==> config.mk <==
export PLATFORM = ihp-sg13g2
export DESIGN_NAME = bcp_round_ctrl
export DESIGN_NICKNAME = d
export VERILOG_FILES = /design/src/rtl/bcp_pkg.sv /design/src/rtl/bcp_round_ctrl.sv
export SDC_FILE = /design/constraint.sdc
export NUM_CORES = 1
export LEC_CHECK = 0
export ABC_AREA = 1
export BUFFER_PORTS_ARGS = -buffer_cell sg13g2_buf_4
export CORE_ASPECT_RATIO = 1.4
export CORE_MARGIN = 20
export CORE_UTILIZATION = 45
export DETAILED_ROUTE_END_ITERATION = 7
export GPL_TIMING_DRIVEN = 0
export HOLD_SLACK_MARGIN = 0.02
export PLACE_DENSITY = 0.75
export RECOVER_POWER = 25
export SYNTH_ARGS = -nofsm -noshare
export SYNTH_HDL_FRONTEND = slang
export SYNTH_SLANG_ARGS = --single-unit
==> constraint.sdc <==
create_clock -name clk_i -period 3.3 [get_ports clk_i]
set_input_delay 0.99 -clock clk_i [delete_from_list [all_inputs] [get_ports clk_i]]
set_output_delay 0.99 -clock clk_i [all_outputs]
set_load 0.02 [all_outputs]
==> src/rtl/bcp_pkg.sv <==
// Shared types and constants for the BCP round controller and its processing element.
// The clause format is a packed array of signed literals, where 0 marks a pruned or empty slot.
package bcp_pkg;

  localparam int CLA_LENGTH = 3;
  localparam int LIT_W      = 8;
  localparam int NUM_CLA    = 256;
  localparam int ADDR_W     = $clog2(NUM_CLA);

  typedef logic signed [LIT_W-1:0] lit_t;
  typedef lit_t [CLA_LENGTH-1:0]   cla_t;

  typedef enum logic [1:0] {
    RES_NONE  = 2'd0,
    RES_SAT   = 2'd1,
    RES_UNSAT = 2'd2,
    RES_OPEN  = 2'd3
  } result_e;

  typedef enum logic [2:0] {
    ST_IDLE,
    ST_CHECK,
    ST_POP,
    ST_SCAN,
    ST_SAT,
    ST_UNSAT,
    ST_OPEN
  } state_e;

  function automatic logic is_result(input state_e s);
    return (s == ST_SAT) || (s == ST_UNSAT) || (s == ST_OPEN);
  endfunction

endpackage

==> src/rtl/bcp_round_ctrl.sv <==
// Sequences one external bcp_pe through repeated BCP rounds over the clause buffer.
// Live clauses are streamed at one clause per cycle and compacted in place.
module bcp_round_ctrl
  import bcp_pkg::*;
(
  input  logic              clk_i,
  input  logic              rst_ni,
  input  logic              start_i,
  input  logic [ADDR_W:0]   num_cla_i,
  input  logic              ucq_empty_i,
  input  lit_t              ucq_lit_i,
  output logic              ucq_pop_o,
  output logic              imply_push_o,
  output lit_t              imply_lit_o,
  input  logic              imply_full_i,
  output logic              rd_en_o,
  output logic [ADDR_W-1:0] rd_addr_o,
  input  cla_t              rd_data_i,
  output logic              wr_en_o,
  output logic [ADDR_W-1:0] wr_addr_o,
  output cla_t              wr_data_o,
  output lit_t              pe_lit_o,
  output cla_t              pe_clause_o,
  input  logic              pe_done_i,
  input  logic              pe_conflict_i,
  input  logic              pe_imply_i,
  input  lit_t              pe_imply_idx_i,
  input  cla_t              pe_pr_clause_i,
  output logic              busy_o,
  output logic              result_valid_o,
  output logic [1:0]        result_o,
  output logic [ADDR_W:0]   live_cnt_o,
  output logic [15:0]       round_cnt_o
);

  state_e            state_q, state_d;
  lit_t              lit_q, lit_d;
  logic [ADDR_W:0]   rptr_q, rptr_d;
  logic [ADDR_W:0]   wptr_q, wptr_d;
  logic [ADDR_W:0]   live_q, live_d;
  logic [15:0]       round_q, round_d;
  logic              present_q, present_d;

  logic              pop, issue, write, push, stall, new_unit;

  always_ff @(posedge clk_i) begin
    if (!rst_ni) begin
      state_q   <= ST_IDLE;
      lit_q     <= '0;
      rptr_q    <= '0;
      wptr_q    <= '0;
      live_q    <= '0;
      round_q   <= '0;
      present_q <= 1'b0;
    end else begin
      state_q   <= state_d;
      lit_q     <= lit_d;
      rptr_q    <= rptr_d;
      wptr_q    <= wptr_d;
      live_q    <= live_d;
      round_q   <= round_d;
      present_q <= present_d;
    end
  end

  // A PE-pruned clause that differs from its input and is unit is a fresh implication.
  assign new_unit = pe_imply_i && (pe_pr_clause_i != rd_data_i);

  always_comb begin
    state_d   = state_q;
    lit_d     = lit_q;
    rptr_d    = rptr_q;
    wptr_d    = wptr_q;
    live_d    = live_q;
    round_d   = round_q;
    present_d = present_q;
    pop       = 1'b0;
    issue     = 1'b0;
    write     = 1'b0;
    push      = 1'b0;
    stall     = 1'b0;

    unique case (state_q)
      ST_IDLE, ST_SAT, ST_UNSAT, ST_OPEN: begin
        if (start_i) begin
          live_d  = num_cla_i;
          round_d = '0;
          state_d = ST_CHECK;
        end
      end
      ST_CHECK: begin
        if (live_q == '0)     state_d = ST_SAT;
        else if (ucq_empty_i) state_d = ST_OPEN;
        else                  state_d = ST_POP;
      end
      ST_POP: begin
        pop       = 1'b1;
        lit_d     = ucq_lit_i;
        rptr_d    = '0;
        wptr_d    = '0;
        present_d = 1'b0;
        state_d   = ST_SCAN;
      end
      ST_SCAN: begin
        stall     = present_q && new_unit && imply_full_i;
        issue     = !stall && (rptr_q < live_q);
        present_d = stall || issue;
        if (issue) rptr_d = rptr_q + 1'b1;
        // Writes trail reads, so wptr never passes rptr and compaction is safe.
        if (present_q && !stall) begin
          if (pe_conflict_i) begin
            state_d = ST_UNSAT;
          end else begin
            if (!pe_done_i) begin
              write  = 1'b1;
              wptr_d = wptr_q + 1'b1;
            end
            push = new_unit;
          end
        end else if (!present_q && (rptr_q == live_q)) begin
          live_d  = wptr_q;
          round_d = (round_q == 16'hFFFF) ? round_q : round_q + 16'd1;
          state_d = ST_CHECK;
        end
      end
      default: state_d = ST_IDLE;
    endcase
  end

  // Strobes are gated by reset so an abort takes effect in the same cycle.
  assign ucq_pop_o      = pop   && rst_ni;
  assign rd_en_o        = issue && rst_ni;
  assign wr_en_o        = write && rst_ni;
  assign imply_push_o   = push  && rst_ni;

  assign rd_addr_o      = rptr_q[ADDR_W-1:0];
  assign wr_addr_o      = wptr_q[ADDR_W-1:0];
  assign wr_data_o      = write ? pe_pr_clause_i : '0;
  assign imply_lit_o    = push ? pe_imply_idx_i : '0;

  assign pe_lit_o       = lit_q;
  assign pe_clause_o    = rd_data_i;

  assign busy_o         = (state_q != ST_IDLE) && !is_result(state_q);
  assign result_valid_o = is_result(state_q);
  assign result_o       = (state_q == ST_SAT)   ? RES_SAT   :
                          (state_q == ST_UNSAT) ? RES_UNSAT :
                          (state_q == ST_OPEN)  ? RES_OPEN  : RES_NONE;
  assign live_cnt_o     = live_q;
  assign round_cnt_o    = round_q;

endmodule

==> ihp-sg13g2_excerpts/config.mk <==
# Some lines of ihp-sg13g2/config.mk
# A value set with ?= is a default, which the design's own settings replace.
export DONT_USE_CELLS += \
sg13g2_lgcp_1 \
sg13g2_sighold \
sg13g2_slgcp_1 \
sg13g2_dfrbp_2
export CORE_MARGIN ?= 17.5
export PLACE_DENSITY ?= 0.65
export MIN_ROUTING_LAYER    ?= Metal2
export MAX_ROUTING_LAYER    ?= Metal5
==> ihp-sg13g2_excerpts/tech.lef <==
# Some lines of ihp-sg13g2/lef/sg13g2_tech.lef
LAYER Metal1
  TYPE ROUTING ;
  DIRECTION HORIZONTAL ;
  PITCH 0.42 ;
  WIDTH 0.16 ;
END Metal1
LAYER Metal2
  TYPE ROUTING ;
  DIRECTION VERTICAL ;
  PITCH 0.48 ;
  WIDTH 0.20 ;
END Metal2
LAYER Metal3
  TYPE ROUTING ;
  DIRECTION HORIZONTAL ;
  PITCH 0.42 ;
  WIDTH 0.20 ;
END Metal3
LAYER Metal4
  TYPE ROUTING ;
  DIRECTION VERTICAL ;
  PITCH 0.48 ;
  WIDTH 0.20 ;
END Metal4
LAYER Metal5
  TYPE ROUTING ;
  DIRECTION HORIZONTAL ;
  PITCH 0.42 ;
  WIDTH 0.20 ;
END Metal5
# Some lines of ihp-sg13g2/lef/sg13g2_stdcell.lef
SITE CoreSite
  CLASS CORE ;
  SIZE 0.48 BY 3.78 ;
END CoreSite
==> ihp-sg13g2_excerpts/setRC.tcl <==
# Some lines of ihp-sg13g2/setRC.tcl
# kohm/um and pF/um, for estimates until the routed wires are extracted.
set_layer_rc -layer Metal2 -resistance 2.53519E-03 -capacitance 1.69121E-04
set_layer_rc -layer Metal3 -resistance 1.54329E-03 -capacitance 1.82832E-04
set_layer_rc -layer Metal4 -resistance 6.31424E-04 -capacitance 1.66454E-04
set_layer_rc -layer Metal5 -resistance 6.84051E-04 -capacitance 8.57431E-05
set_wire_rc -signal -resistance 2.07259E-03 -capacitance 1.73072E-04
set_wire_rc -clock -resistance 2.48603E-03 -capacitance 1.44812E-04
==> ihp-sg13g2_excerpts/cells.lib <==
/* An excerpt, not the whole library; the values are those that the flow read. It holds, for a
   selection of cell families, the type with the most total area after synthesis of run 1. Some
   cells of the worst setup path after synthesis of run 1 are included. Some of that path's arcs
   have their delay table, with only the index points near the path's slews and loads. Of an arc's
   conditions, only those that set its delay on the path are kept. Further tables are examples, with
   their first few index points only. Other cells, attributes and tables are omitted. */
/* ihp-sg13g2/lib/sg13g2_stdcell_typ_1p20V_25C.lib */
library (sg13g2_stdcell_typ_1p20V_25C) {
  delay_model : table_lookup;
  capacitive_load_unit (1,pf);
  leakage_power_unit : "1pW";
  time_unit : "1ns";
  voltage_unit : "1V";
  nom_temperature : 25;
  nom_voltage : 1.2;
  operating_conditions (sg13g2_stdcell_typ_1p20V_25C) {
    process : 1;
    temperature : 25;
    voltage : 1.2;
  }
  lu_table_template (TIMING_DELAY_7x7ds1) {
    variable_1 : input_net_transition;
    variable_2 : total_output_net_capacitance;
  }
  power_lut_template (passive_POWER_7x1ds1) {
    variable_1 : input_transition_time;
  }
  cell (sg13g2_a21oi_1) {
    area : 9.072;
    cell_leakage_power : 114.477;
    pin (Y) {
      direction : "output";
      function : "!((A1*A2)+B1)";
      max_capacitance : 0.3;
    }
    pin (A1) {
      direction : "input";
      capacitance : 0.00301392;
    }
    pin (A2) {
      direction : "input";
      capacitance : 0.00304949;
    }
    pin (B1) {
      direction : "input";
      capacitance : 0.00287829;
    }
  }
  cell (sg13g2_buf_1) {
    area : 7.2576;
    cell_leakage_power : 110.317;
    pin (X) {
      direction : "output";
      function : "A";
      max_capacitance : 0.3;
      timing () {
        related_pin : "A";
        timing_sense : positive_unate;
        timing_type : combinational;
        cell_fall (TIMING_DELAY_7x7ds1) {
          index_1 ("0.0186, 0.0966");
          index_2 ("0.0234, 0.039");
          values ( \
            "0.107891, 0.142774", \
            "0.142136, 0.177085" \
          );
        }
      }
    }
    pin (A) {
      direction : "input";
      capacitance : 0.00226339;
    }
  }
  cell (sg13g2_dfrbpq_1) {
    area : 48.9888;
    cell_leakage_power : 510.516;
    pin (Q) {
      direction : "output";
      function : "IQ";
      max_capacitance : 0.3;
    }
    pin (CLK) {
      direction : "input";
      capacitance : 0.00276968;
      internal_power () {
        rise_power (passive_POWER_7x1ds1) {
          index_1 ("0.0186, 0.0966");
          values ( \
            "0.0110468, 0.0106605" \
          );
        }
      }
    }
    pin (D) {
      direction : "input";
      capacitance : 0.00141962;
    }
    pin (RESET_B) {
      direction : "input";
      capacitance : 0.00508666;
    }
    ff (IQ,IQN) {
      clear : "RESET_B'";
      clocked_on : "CLK";
      next_state : "D";
    }
  }
  cell (sg13g2_nand2_1) {
    area : 7.2576;
    cell_leakage_power : 81.2456;
    pin (Y) {
      direction : "output";
      function : "!(A*B)";
      max_capacitance : 0.3;
      timing () {
        related_pin : "A";
        timing_sense : negative_unate;
        timing_type : combinational;
        cell_fall (TIMING_DELAY_7x7ds1) {
          index_1 ("0.0186, 0.0966, 0.174, 0.3294");
          index_2 ("0.001, 0.0234");
          values ( \
            "0.0301493, 0.124142", \
            "0.0529312, 0.165599", \
            "0.0657727, 0.201198", \
            "0.083334, 0.257155" \
          );
        }
      }
      timing () {
        related_pin : "B";
        timing_sense : negative_unate;
        timing_type : combinational;
        cell_fall (TIMING_DELAY_7x7ds1) {
          index_1 ("0.0186, 0.0966");
          index_2 ("0.001, 0.0234");
          values ( \
            "0.0350609, 0.128175", \
            "0.0596944, 0.16506" \
          );
        }
      }
    }
    pin (A) {
      direction : "input";
      capacitance : 0.00288593;
    }
    pin (B) {
      direction : "input";
      capacitance : 0.00297812;
    }
  }
  cell (sg13g2_nand3_1) {
    area : 9.072;
    pin (Y) {
      direction : "output";
      function : "!(A*B*C)";
      max_capacitance : 0.3;
      timing () {
        related_pin : "A";
        timing_sense : negative_unate;
        timing_type : combinational;
        cell_rise (TIMING_DELAY_7x7ds1) {
          index_1 ("0.0186, 0.0966");
          index_2 ("0.001, 0.0234, 0.039");
          values ( \
            "0.0256186, 0.0893872, 0.132626", \
            "0.0492942, 0.132368, 0.176997" \
          );
        }
        cell_fall (TIMING_DELAY_7x7ds1) {
          index_1 ("0.0186, 0.0966");
          index_2 ("0.001, 0.0234");
          values ( \
            "0.0439296, 0.180243", \
            "0.0694206, 0.217081" \
          );
        }
      }
    }
    pin (A) {
      direction : "input";
      capacitance : 0.00287977;
    }
    pin (B) {
      direction : "input";
      capacitance : 0.00300949;
    }
    pin (C) {
      direction : "input";
      capacitance : 0.00297917;
    }
  }
  cell (sg13g2_nor2_1) {
    area : 7.2576;
    cell_leakage_power : 82.9235;
    pin (Y) {
      direction : "output";
      function : "!(A+B)";
      max_capacitance : 0.3;
    }
    pin (A) {
      direction : "input";
      capacitance : 0.00304068;
    }
    pin (B) {
      direction : "input";
      capacitance : 0.00291906;
    }
  }
  cell (sg13g2_nor2b_1) {
    area : 9.072;
    pin (Y) {
      direction : "output";
      function : "!(A+!B_N)";
      max_capacitance : 0.3;
      timing () {
        related_pin : "A";
        timing_sense : negative_unate;
        timing_type : combinational;
        cell_rise (TIMING_DELAY_7x7ds1) {
          index_1 ("0.0186, 0.0966");
          index_2 ("0.001, 0.0234");
          values ( \
            "0.035322, 0.168088", \
            "0.0582541, 0.20336" \
          );
        }
      }
    }
    pin (A) {
      direction : "input";
      capacitance : 0.00292348;
    }
    pin (B_N) {
      direction : "input";
      capacitance : 0.00226593;
    }
  }
  cell (sg13g2_xnor2_1) {
    area : 14.5152;
    pin (Y) {
      direction : "output";
      function : "!(A^B)";
      max_capacitance : 0.3;
      timing () {
        related_pin : "A";
        timing_sense : positive_unate;
        timing_type : combinational;
        when : "B";
        cell_rise (TIMING_DELAY_7x7ds1) {
          index_1 ("0.0186, 0.0966");
          index_2 ("0.001, 0.0234, 0.039");
          values ( \
            "0.0729248, 0.140903, 0.184162", \
            "0.10391, 0.172873, 0.216345" \
          );
        }
      }
    }
    pin (A) {
      direction : "input";
      capacitance : 0.00562179;
    }
    pin (B) {
      direction : "input";
      capacitance : 0.00508831;
    }
  }
}
Use of the excerpt's cells after synthesis of run 1 --
Instances and area:
- dfrbpq_1 | number 55, area 2694.4 µm²
- nor2_1 | number 77, area 558.8 µm²
- a21oi_1 | number 60, area 544.3 µm²
- nand2_1 | number 70, area 508.0 µm²
- buf_1 | number 63, area 457.2 µm²
- nor2b_1 | number 39, area 353.8 µm²
- xnor2_1 | number 24, area 348.4 µm²
- nand3_1 | number 20, area 181.4 µm²
- types not in the excerpt (18) | number 175, area 1532.9 µm²
- all cells | number 583, area 7179.3 µm²

Cell delays on the worst setup path before layout of run 1 --
OpenSTA, ideal clock, no wires.
Launch: kind input-to-output, arrival at the input port 0.9900 ns
Arc by arc:
- xnor2_1 | pins A -> Y, edge in and out rise -> rise, input slew 0.0000 ns, output load 0.0031 pF, arc delay 0.0719 ns
- nand2_1 | pins B -> Y, edge in and out rise -> fall, input slew 0.0544 ns, output load 0.0031 pF, arc delay 0.0555 ns
- nor2_1 | pins A -> Y, edge in and out fall -> rise, input slew 0.0366 ns, output load 0.0031 pF, arc delay 0.0598 ns
- nand2_1 | pins B -> Y, edge in and out rise -> fall, input slew 0.0475 ns, output load 0.0031 pF, arc delay 0.0532 ns
- nor2_1 | pins A -> Y, edge in and out fall -> rise, input slew 0.0353 ns, output load 0.0029 pF, arc delay 0.0584 ns
- nand2_1 | pins A -> Y, edge in and out rise -> fall, input slew 0.0459 ns, output load 0.0085 pF, arc delay 0.0720 ns
- nand3_1 | pins A -> Y, edge in and out fall -> rise, input slew 0.0640 ns, output load 0.0058 pF, arc delay 0.0556 ns
- nand3_1 | pins A -> Y, edge in and out rise -> fall, input slew 0.0459 ns, output load 0.0057 pF, arc delay 0.0820 ns
- nor2b_1 | pins A -> Y, edge in and out fall -> rise, input slew 0.0786 ns, output load 0.0110 pF, arc delay 0.1166 ns
- nand2_1 | pins A -> Y, edge in and out rise -> fall, input slew 0.1160 ns, output load 0.0073 pF, arc delay 0.0895 ns
- buf_1 | pins A -> X, edge in and out fall -> fall, input slew 0.0693 ns, output load 0.0279 pF, arc delay 0.1401 ns
- buf_1 | pins A -> X, edge in and out fall -> fall, input slew 0.0934 ns, output load 0.0285 pF, arc delay 0.1521 ns
- nor2b_1 | pins A -> Y, edge in and out fall -> rise, input slew 0.0954 ns, output load 0.0200 pF, arc delay 0.1808 ns
At the end point: data arrival time 2.1777 ns, required time 2.3100 ns, slack 0.1323 ns

==> results.sh, run 1 <==
export IMPL_die_y_um=189
export IMPL_dp_hpwl_um=18400
export IMPL_worstSetupPathType="in2reg"
export IMPL_grt_setup_unrepaired="yes"
export IMPL_die_w_um=147
export IMPL_drt_iter0_markers=271
export IMPL_clock_sinks=55
export IMPL_synthFlopType="dfrbpq_1"
export IMPL_multi_input_area_mm2=0.00367
export IMPL_finalMaxSlewViolations=0
export IMPL_fmax_mhz=280
export IMPL_drt_vias_per_instance=5.22
export IMPL_wl_per_cell_um=25.7
export IMPL_antenna_left=0
export IMPL_cts_buffer_depth=2
export IMPL_crit_path_start_kind="primary input"
export IMPL_path_clk_slew_ns=0.03
export IMPL_cp_data_arrival_time_ns=3.64
export IMPL_relSlewSlack_pct=88.1
export IMPL_irDropWorstVdd_mv=4.01
export IMPL_cts_made_buffers=9
export IMPL_rr_endpoint="state_q[2]$_SDFFE_PN0P_"
export IMPL_holdPathStages=2
export IMPL_synth_top_area_cell="dfrbpq_1"
export IMPL_dr_total_vias=4756
export IMPL_failed_checks="setup timing"
export IMPL_reg2reg_setup_slack_ns=0.38
export IMPL_setup_viol=36
export IMPL_final_nets=993
export IMPL_cp_common_cell="buf_1"
export IMPL_initial_core_util_pct=46.9
export IMPL_num_io_pins=194
export IMPL_power_density_mw_per_mm2=230
export IMPL_wl_metal4_um=1400
export IMPL_design_area_mm2=0.0114
export IMPL_slowest_stage="nand4_1"
export IMPL_whs_endpoint="rptr_q[7]$_SDFFE_PN0P_"
export IMPL_grt_pass1_wl_um=33400
export IMPL_core_area_mm2=0.0153
export IMPL_status="complete, but fails checks"
export IMPL_clk_latency_ns=0.18
export IMPL_min_path_type="reg2reg"
export IMPL_track_usage_pct=10.9
export IMPL_htreeDepth=3
export IMPL_rr_startpoint="state_q[1]$_SDFFE_PN0P_"
export IMPL_net_switching_power_w=0.000864
export IMPL_grt_ovfl_total=0
export IMPL_yosysWarnings=1
export IMPL_metal3_wirelength_um=10000
export IMPL_hold_ws_ns=0.300
export IMPL_seqPwrFrac_pct=46.3
export IMPL_syn_area_per_cell_um2=12.3
export IMPL_fp_dieArea_mm2=0.0278
export IMPL_synthCells=583
export IMPL_r2r_cells=29
export IMPL_cts_root_buf="buf_8"
export IMPL_worst_slack_ns=-0.277
export IMPL_worst_setup_path_end_kind="flop"
export IMPL_drive_gt1_share_pct=27.4
export IMPL_synth_cell_types=26
export IMPL_taps=0
export IMPL_timing_hold_violations_final=0
export IMPL_fin_crit_sh_pct=108
export IMPL_p_sw_share_pct=33.0
export IMPL_synthTopCellsByArea="dfrbpq_1 (38%), nor2_1 (7.8%), a21oi_1 (7.6%)"
export IMPL_antenna_found_initial=0
export IMPL_grt_start_max_net_pins=9
export IMPL_cpLargestDelayFamily="buffers and inverters"
export IMPL_row_count=38
export IMPL_cap_violations=0
export IMPL_wl_metal2_um=12000
export IMPL_tritoncts="done"
export IMPL_num_fill_cells=746
export IMPL_crit_path_start="rd_data_i[21]"
export IMPL_skew_ns=0.00163
export IMPL_p_clk_share_pct=14.0
export IMPL_drcViolationCount=0
export IMPL_cp_required_ns=3.36
export IMPL_p_leak_nw=334
export IMPL_n_antenna_cell=0
export IMPL_finalSetupTns_ns=-3.82
export IMPL_critical_path_max_stage_delay_ns=0.17
export IMPL_first_pass_iters=4
export IMPL_comb_power_share_pct=39.7
export IMPL_seq_area_mm2=0.00269
export IMPL_yosysSeqAreaShare_pct=37.5
export IMPL_period_needed_ns=3.58
export IMPL_yosys_area_top_type_share_pct=37.5
export IMPL_place_congestion=0.654
export IMPL_cts_hold_buf=0
export IMPL_worstMarginPinSlew_ns=0.299
export IMPL_worst_path_buf_inv=20
export IMPL_synthesis_area_mm2=0.00718
export IMPL_p_int_w=0.00175
export IMPL_crit_fanout=4
export IMPL_drv_fanout=0
export IMPL_first_global_vias=4622
export IMPL_worstHoldStart="rptr_q[7]$_SDFFE_PN0P_"
export IMPL_syn_to_final_growth_pct=58.5
export IMPL_drt_total_wl_um=23400
export IMPL_synth_seq_cells=55
export IMPL_port_buffers=192
export IMPL_place_area_mm2=0.0105
## layout make-up
type	instances	share of cell area [%]
multi-input cells	390	32.3
repair buffers	264	30.0
flip-flops and latches	55	23.7
plain buffers	65	5.14
inverters	72	3.51
tie cells	55	3.51
clock buffers	9	1.87
clock inverters	1	0.0478
## cell families after synthesis
| kind of cell | after synthesis | synth area share [%] |
|---|---|---|
| AND/OR/NAND/NOR | 258 | 30.3 |
| buffers and inverters | 137 | 12.9 |
| AO/OA/AOI/OAI | 108 | 14.4 |
| flip-flops | 55 | 37.5 |
| XOR/XNOR | 24 | 4.85 |
| other | 1 | 0.101 |
## worst min-delay path, delay by kind of cell, from the launching register on
kind	cells	cell delay, ns
AND/OR/NAND/NOR	1	0.04
flip-flops	1	0.18
AO/OA/AOI/OAI	1	0.05
## synthesized netlist by cell type (3+ instances only)
| master | count |
|---|---|
| nand2_1 | 70 |
| nand2_2 | 5 |
| dfrbpq_1 | 55 |
| buf_1 | 63 |
| nor2b_1 | 39 |
| nor3_1 | 9 |
| nor4_1 | 3 |
| nor3_2 | 7 |
| nand3_1 | 20 |
| nand2b_1 | 7 |
| a21oi_1 | 60 |
| inv_1 | 71 |
| o21ai_1 | 34 |
| nor2_2 | 10 |
| a21oi_2 | 7 |
| nand4_1 | 8 |
| xnor2_1 | 24 |
| a22oi_1 | 7 |
| nor2_1 | 77 |
## worst max path at each step
stage               cells past startpoint                       to  slack, ns
floorplan                              13            wr_data_o[14]       0.13
global placement                       15            wr_data_o[19]      -0.35
detailed placement                     17            wr_data_o[16]      -0.54
CTS                                    15            wr_data_o[16]      -0.04
global route                           33  state_q[2]$_SDFFE_PN0P_      -0.44
finish                                 31  state_q[2]$_SDFFE_PN0P_      -0.28
## layer usage
layer,GRT usage (%),vias to the layer above,share of wire [%]
Metal1,-,2465,-
Metal2,27.7,2108,51
Metal3,16.9,181,43
Metal4,0.478,2,6.0
Metal5,0,-,0.021
## stage by stage
step	util (%)	total power [W]	cells	setup slack, ns
3_3_place_gp	67.7	0.00223	829	-0.347
2_1_floorplan	-	0.00181	637	0.132
6_report	74.3	0.00261	911	-0.277
4_1_cts	72.2	0.00266	893	-0.0432
5_1_grt	74.3	0.00276	911	-0.438
3_5_place_dp	68.8	0.00228	853	-0.543
## power by group through the flow
stage          Combinational (W)  Sequential [W]  Clock (W)
2_1_floorplan           0.000571         0.00124          0
3_3_place_gp             0.00100         0.00122          0
3_5_place_dp             0.00106         0.00122          0
4_1_cts                  0.00107         0.00122   0.000371
5_1_grt                  0.00114         0.00123   0.000391
6_report                 0.00104         0.00121   0.000365
## layout by cell type, fill, tap and decap left out, types with 3 or more instances in the layout
| master | instances |
|---|---|
| nand2_1 | 66 |
| buf_1 | 151 |
| nor3_2 | 7 |
| xnor2_1 | 24 |
| nor4_1 | 3 |
| o21ai_1 | 34 |
| a21oi_1 | 59 |
| nor2b_1 | 19 |
| nor2_1 | 71 |
| nor2_2 | 16 |
| nand4_1 | 8 |
| dfrbpq_1 | 55 |
| buf_8 | 34 |
| nand2b_1 | 6 |
| nand3_1 | 20 |
| a22oi_1 | 7 |
| buf_2 | 7 |
| nand2_2 | 9 |
| tiehi | 55 |
| buf_4 | 142 |
| a21oi_2 | 8 |
| inv_1 | 71 |
| nor3_1 | 9 |
| nor2b_2 | 20 |
| buf_16 | 4 |
## sequential cells by signal, indices dropped and copies added (netlist names)
signal,flops
live_cnt_o,9
pe_lit_o,8
present_q,1
round_cnt_o,16
rptr_q,9
state_q,3
wptr_q,9
## timing repair
action                                  in CTS  in global routing
pin swaps                                   11                 15
cloned                                       0                  0
setup buffers                               32                 23
resized for setup                           21                 59
endpoints found under the setup margin      34                 35
Power figures use the tool's default switching activity.
==> inputs of run 2 (changes only) <==
--- a/config.mk
+++ b/config.mk
@@ -5,7 +5,6 @@
 export SDC_FILE = /design/constraint.sdc
 export NUM_CORES = 1
 export LEC_CHECK = 0
-export ABC_AREA = 1
 export BUFFER_PORTS_ARGS = -buffer_cell sg13g2_buf_4
 export CORE_ASPECT_RATIO = 1.4
 export CORE_MARGIN = 20
@@ -13,8 +12,9 @@
 export DETAILED_ROUTE_END_ITERATION = 7
 export GPL_TIMING_DRIVEN = 0
 export HOLD_SLACK_MARGIN = 0.02
-export PLACE_DENSITY = 0.75
+export PLACE_DENSITY = 0.74
 export RECOVER_POWER = 25
 export SYNTH_ARGS = -nofsm -noshare
 export SYNTH_HDL_FRONTEND = slang
 export SYNTH_SLANG_ARGS = --single-unit
+export TNS_END_PERCENT = 20
==> run 2 against run 1 <==
Effect of this change:
- the flow now finishes without violations
- critical path type is now in2out
- utilization is 1.6 points lower
- cell area is 3.1% higher
- routed wire length is 17% higher
- first-iteration DRC count is 63% higher
- non-clock buffer count is 8 higher
- total power is 35% lower
- highest routed layer unchanged
==> results.sh, run 2 <==
export IMPL_synth_most_common_cell="buf_1"
export IMPL_min_path_type="reg2reg"
export IMPL_synth_cell_types=36
export IMPL_rr_endpoint="wptr_q[8]$_SDFFE_PN0P_"
export IMPL_die_w_um=150
export IMPL_synthesis_area_mm2=0.00759
export IMPL_synth_seq_cells=55
export IMPL_hold_ws_ns=0.303
export IMPL_cp_required_ns=2.31
export IMPL_finalMaxSlewViolations=0
export IMPL_n_antenna_cell=0
export IMPL_final_common_cell="buf_1"
export IMPL_drt_total_wl_um=27500
export IMPL_drv_fanout=0
export IMPL_yosysWarnings=1
export IMPL_worstSetupPathType="in2out"
export IMPL_cap_violations=0
export IMPL_grt_start_max_net_pins=9
export IMPL_whs_endpoint="round_cnt_o[15]$_SDFFE_PN0P_"
export IMPL_antenna_left=0
export IMPL_num_io_pins=194
export IMPL_htreeDepth=3
export IMPL_pre_cts_ws_ns=-0.534
export IMPL_syn_area_per_cell_um2=13.4
export IMPL_rr_startpoint="state_q[2]$_SDFFE_PN0P_"
export IMPL_synth_top_area_cell="dfrbpq_1"
export IMPL_period_needed_ns=3.29
export IMPL_holdPathStages=2
export IMPL_synthTopCellsByArea="dfrbpq_1 (36%), buf_1 (6.0%), and2_1 (5.6%)"
export IMPL_initial_core_util_pct=47.0
export IMPL_crit_path_start_kind="primary input"
export IMPL_num_fill_cells=758
export IMPL_port_buffers=192
export IMPL_final_nets=969
export IMPL_relSlewSlack_pct=87.4
export IMPL_clock_sinks=55
export IMPL_place_area_mm2=0.0110
export IMPL_power_w=0.00169
export IMPL_yosys_area_top_type_share_pct=35.5
export IMPL_die_y_um=194
export IMPL_cp_data_arrival_time_ns=2.30
export IMPL_worstMarginPinSlew_ns=0.315
export IMPL_tritoncts="done"
export IMPL_dp_hpwl_um=22000
export IMPL_drt_iter0_markers=443
export IMPL_skew_ns=0.00560
export IMPL_irDropWorstVdd_mv=2.39
export IMPL_first_pass_iters=5
export IMPL_antenna_found_initial=0
export IMPL_fin_crit_sh_pct=99.7
export IMPL_setup_viol=0
export IMPL_worstHoldStart="round_cnt_o[15]$_SDFFE_PN0P_"
export IMPL_r2r_cells=25
export IMPL_synthFlopType="dfrbpq_1"
export IMPL_drive_gt1_share_pct=22.5
export IMPL_drcViolationCount=0
export IMPL_core_area_mm2=0.0161
export IMPL_syn_to_final_growth_pct=54.6
export IMPL_first_global_vias=5138
export IMPL_grt_setup_unrepaired="yes"
export IMPL_row_count=39
export IMPL_cts_made_buffers=9
export IMPL_place_congestion=0.634
export IMPL_yosysSeqAreaShare_pct=35.5
export IMPL_grt_pass1_wl_um=39900
export IMPL_finalSetupTns_ns=0
export IMPL_wl_per_cell_um=31.0
export IMPL_power_density_mw_per_mm2=144
export IMPL_clk_latency_ns=0.18
export IMPL_dr_total_vias=5306
export IMPL_design_area_mm2=0.0117
export IMPL_fmax_mhz=304
export IMPL_largest_reg_flops=16
export IMPL_p_leak_nw=379
export IMPL_status="finished clean"
export IMPL_synthCells=568
export IMPL_track_usage_pct=12.8
export IMPL_mostFrequentLayoutCells="buf_1 (157), buf_4 (128), dfrbpq_1 (55), tiehi (55)"
export IMPL_cts_root_buf="buf_8"
export IMPL_worst_setup_path_end_kind="primary output"
export IMPL_taps=0
export IMPL_drt_vias_per_instance=5.98
export IMPL_timing_hold_violations_final=0
export IMPL_worst_slack_ns=0.00957
export IMPL_fp_dieArea_mm2=0.0290
export IMPL_grt_ovfl_total=0
export IMPL_path_clk_slew_ns=0.03
export IMPL_crit_fanout=8
export IMPL_cts_buffer_depth=2
export IMPL_netlist_top_cells_count="buf_1 (63), dfrbpq_1 (55), and2_1 (47), nand3_1 (47), o21ai_1 (44)"
export IMPL_reg2reg_setup_slack_ns=0.64
run 2: changes by cell type after synthesis, sizes merged, moves of 7 or more:
cell	delta
a21oi	-30
and2	+46
nor4	+8
nand2	-33
o21ai	+10
nor2	-45
mux2	+7
nand3b	+8
buf	+17
inv	-52
nor2b	-27
nand4	+7
a21o	+11
nand3	+27
run 2: worst max-delay path by stage:
stage	start	end	slack (ns)	cells past startpoint
finish	pe_pr_clause_i[6]	wr_data_o[19]	0.01	12
global route	rd_data_i[16]	wr_data_o[19]	-0.06	12
CTS	rd_data_i[16]	wptr_q[8]$_SDFFE_PN0P_	-0.03	33
detailed placement	pe_pr_clause_i[3]	wr_data_o[19]	-0.53	12
global placement	pe_pr_clause_i[21]	wr_data_o[14]	-0.16	10
floorplan	pe_pr_clause_i[11]	wr_data_o[10]	0.26	8
run 2: cell type report:
cell class / instances / area [um2] / share of cell area, %
clock inverter: 1 / 5.44 / 0.0464
multi-input combinational: 410 / 4080 / 34.8
timing repair buffer: 256 / 3490 / 29.7
clock buffer: 9 / 212 / 1.81
buffer: 81 / 746 / 6.36
tie: 55 / 399 / 3.40
sequential: 55 / 2690 / 23.0
inverter: 20 / 109 / 0.928
run 2: power by group:
| group | switching [W] | total (W) | internal [W] |
|---|---|---|---|
| sequential | 0.0000184 | 0.000950 | 0.000931 |
| combinational | 0.000187 | 0.000367 | 0.000180 |
| clock | 0.000169 | 0.000371 | 0.000202 |
run 2: cell families after synthesis:
family,Yosys count,synth area share (%)
XOR/XNOR,29,5.55
other,1,0.0957
flip-flops,55,35.5
buffers and inverters,102,10.6
multiplexers,7,1.67
AND/OR/NAND/NOR,274,33.5
AO/OA/AOI/OAI,100,13.0
run 2: what timing repair did:
| action | in CTS | in global routing |
|---|---|---|
| setup endpoints to repair | 25 | 26 |
| setup buffers | 51 | 2 |
| hold buffers | 0 | 0 |
| resized for setup | 22 | 38 |
| cloned | 0 | 0 |
| pin swaps | 13 | 23 |
run 2: layer usage:
layer	routed length (um)	global-route usage, %	up-vias
Metal1	-	-	2529
Metal4	2380	2.02	8
Metal3	9910	16.1	304
Metal5	66	0	-
Metal2	15100	35.5	2465
run 2: per-stage QoR:
| stage | cells | utilization (%) |
|---|---|---|
| floorplan | 622 | - |
| finish | 887 | 72.7 |
| detailed placement | 843 | 68.0 |
| CTS | 902 | 72.5 |
| global route | 887 | 72.7 |
| global placement | 814 | 66.7 |
run 2: worst max-delay path, cell delays in order:
cell     delay (ns)
buf_4          0.07
xnor2_1        0.10
nand4_1        0.15
nor4_2         0.24
a21oi_2        0.12
nor2_2         0.10
buf_8          0.09
buf_16         0.07
buf_16         0.07
buf_16         0.07
and2_1         0.11
buf_8          0.09
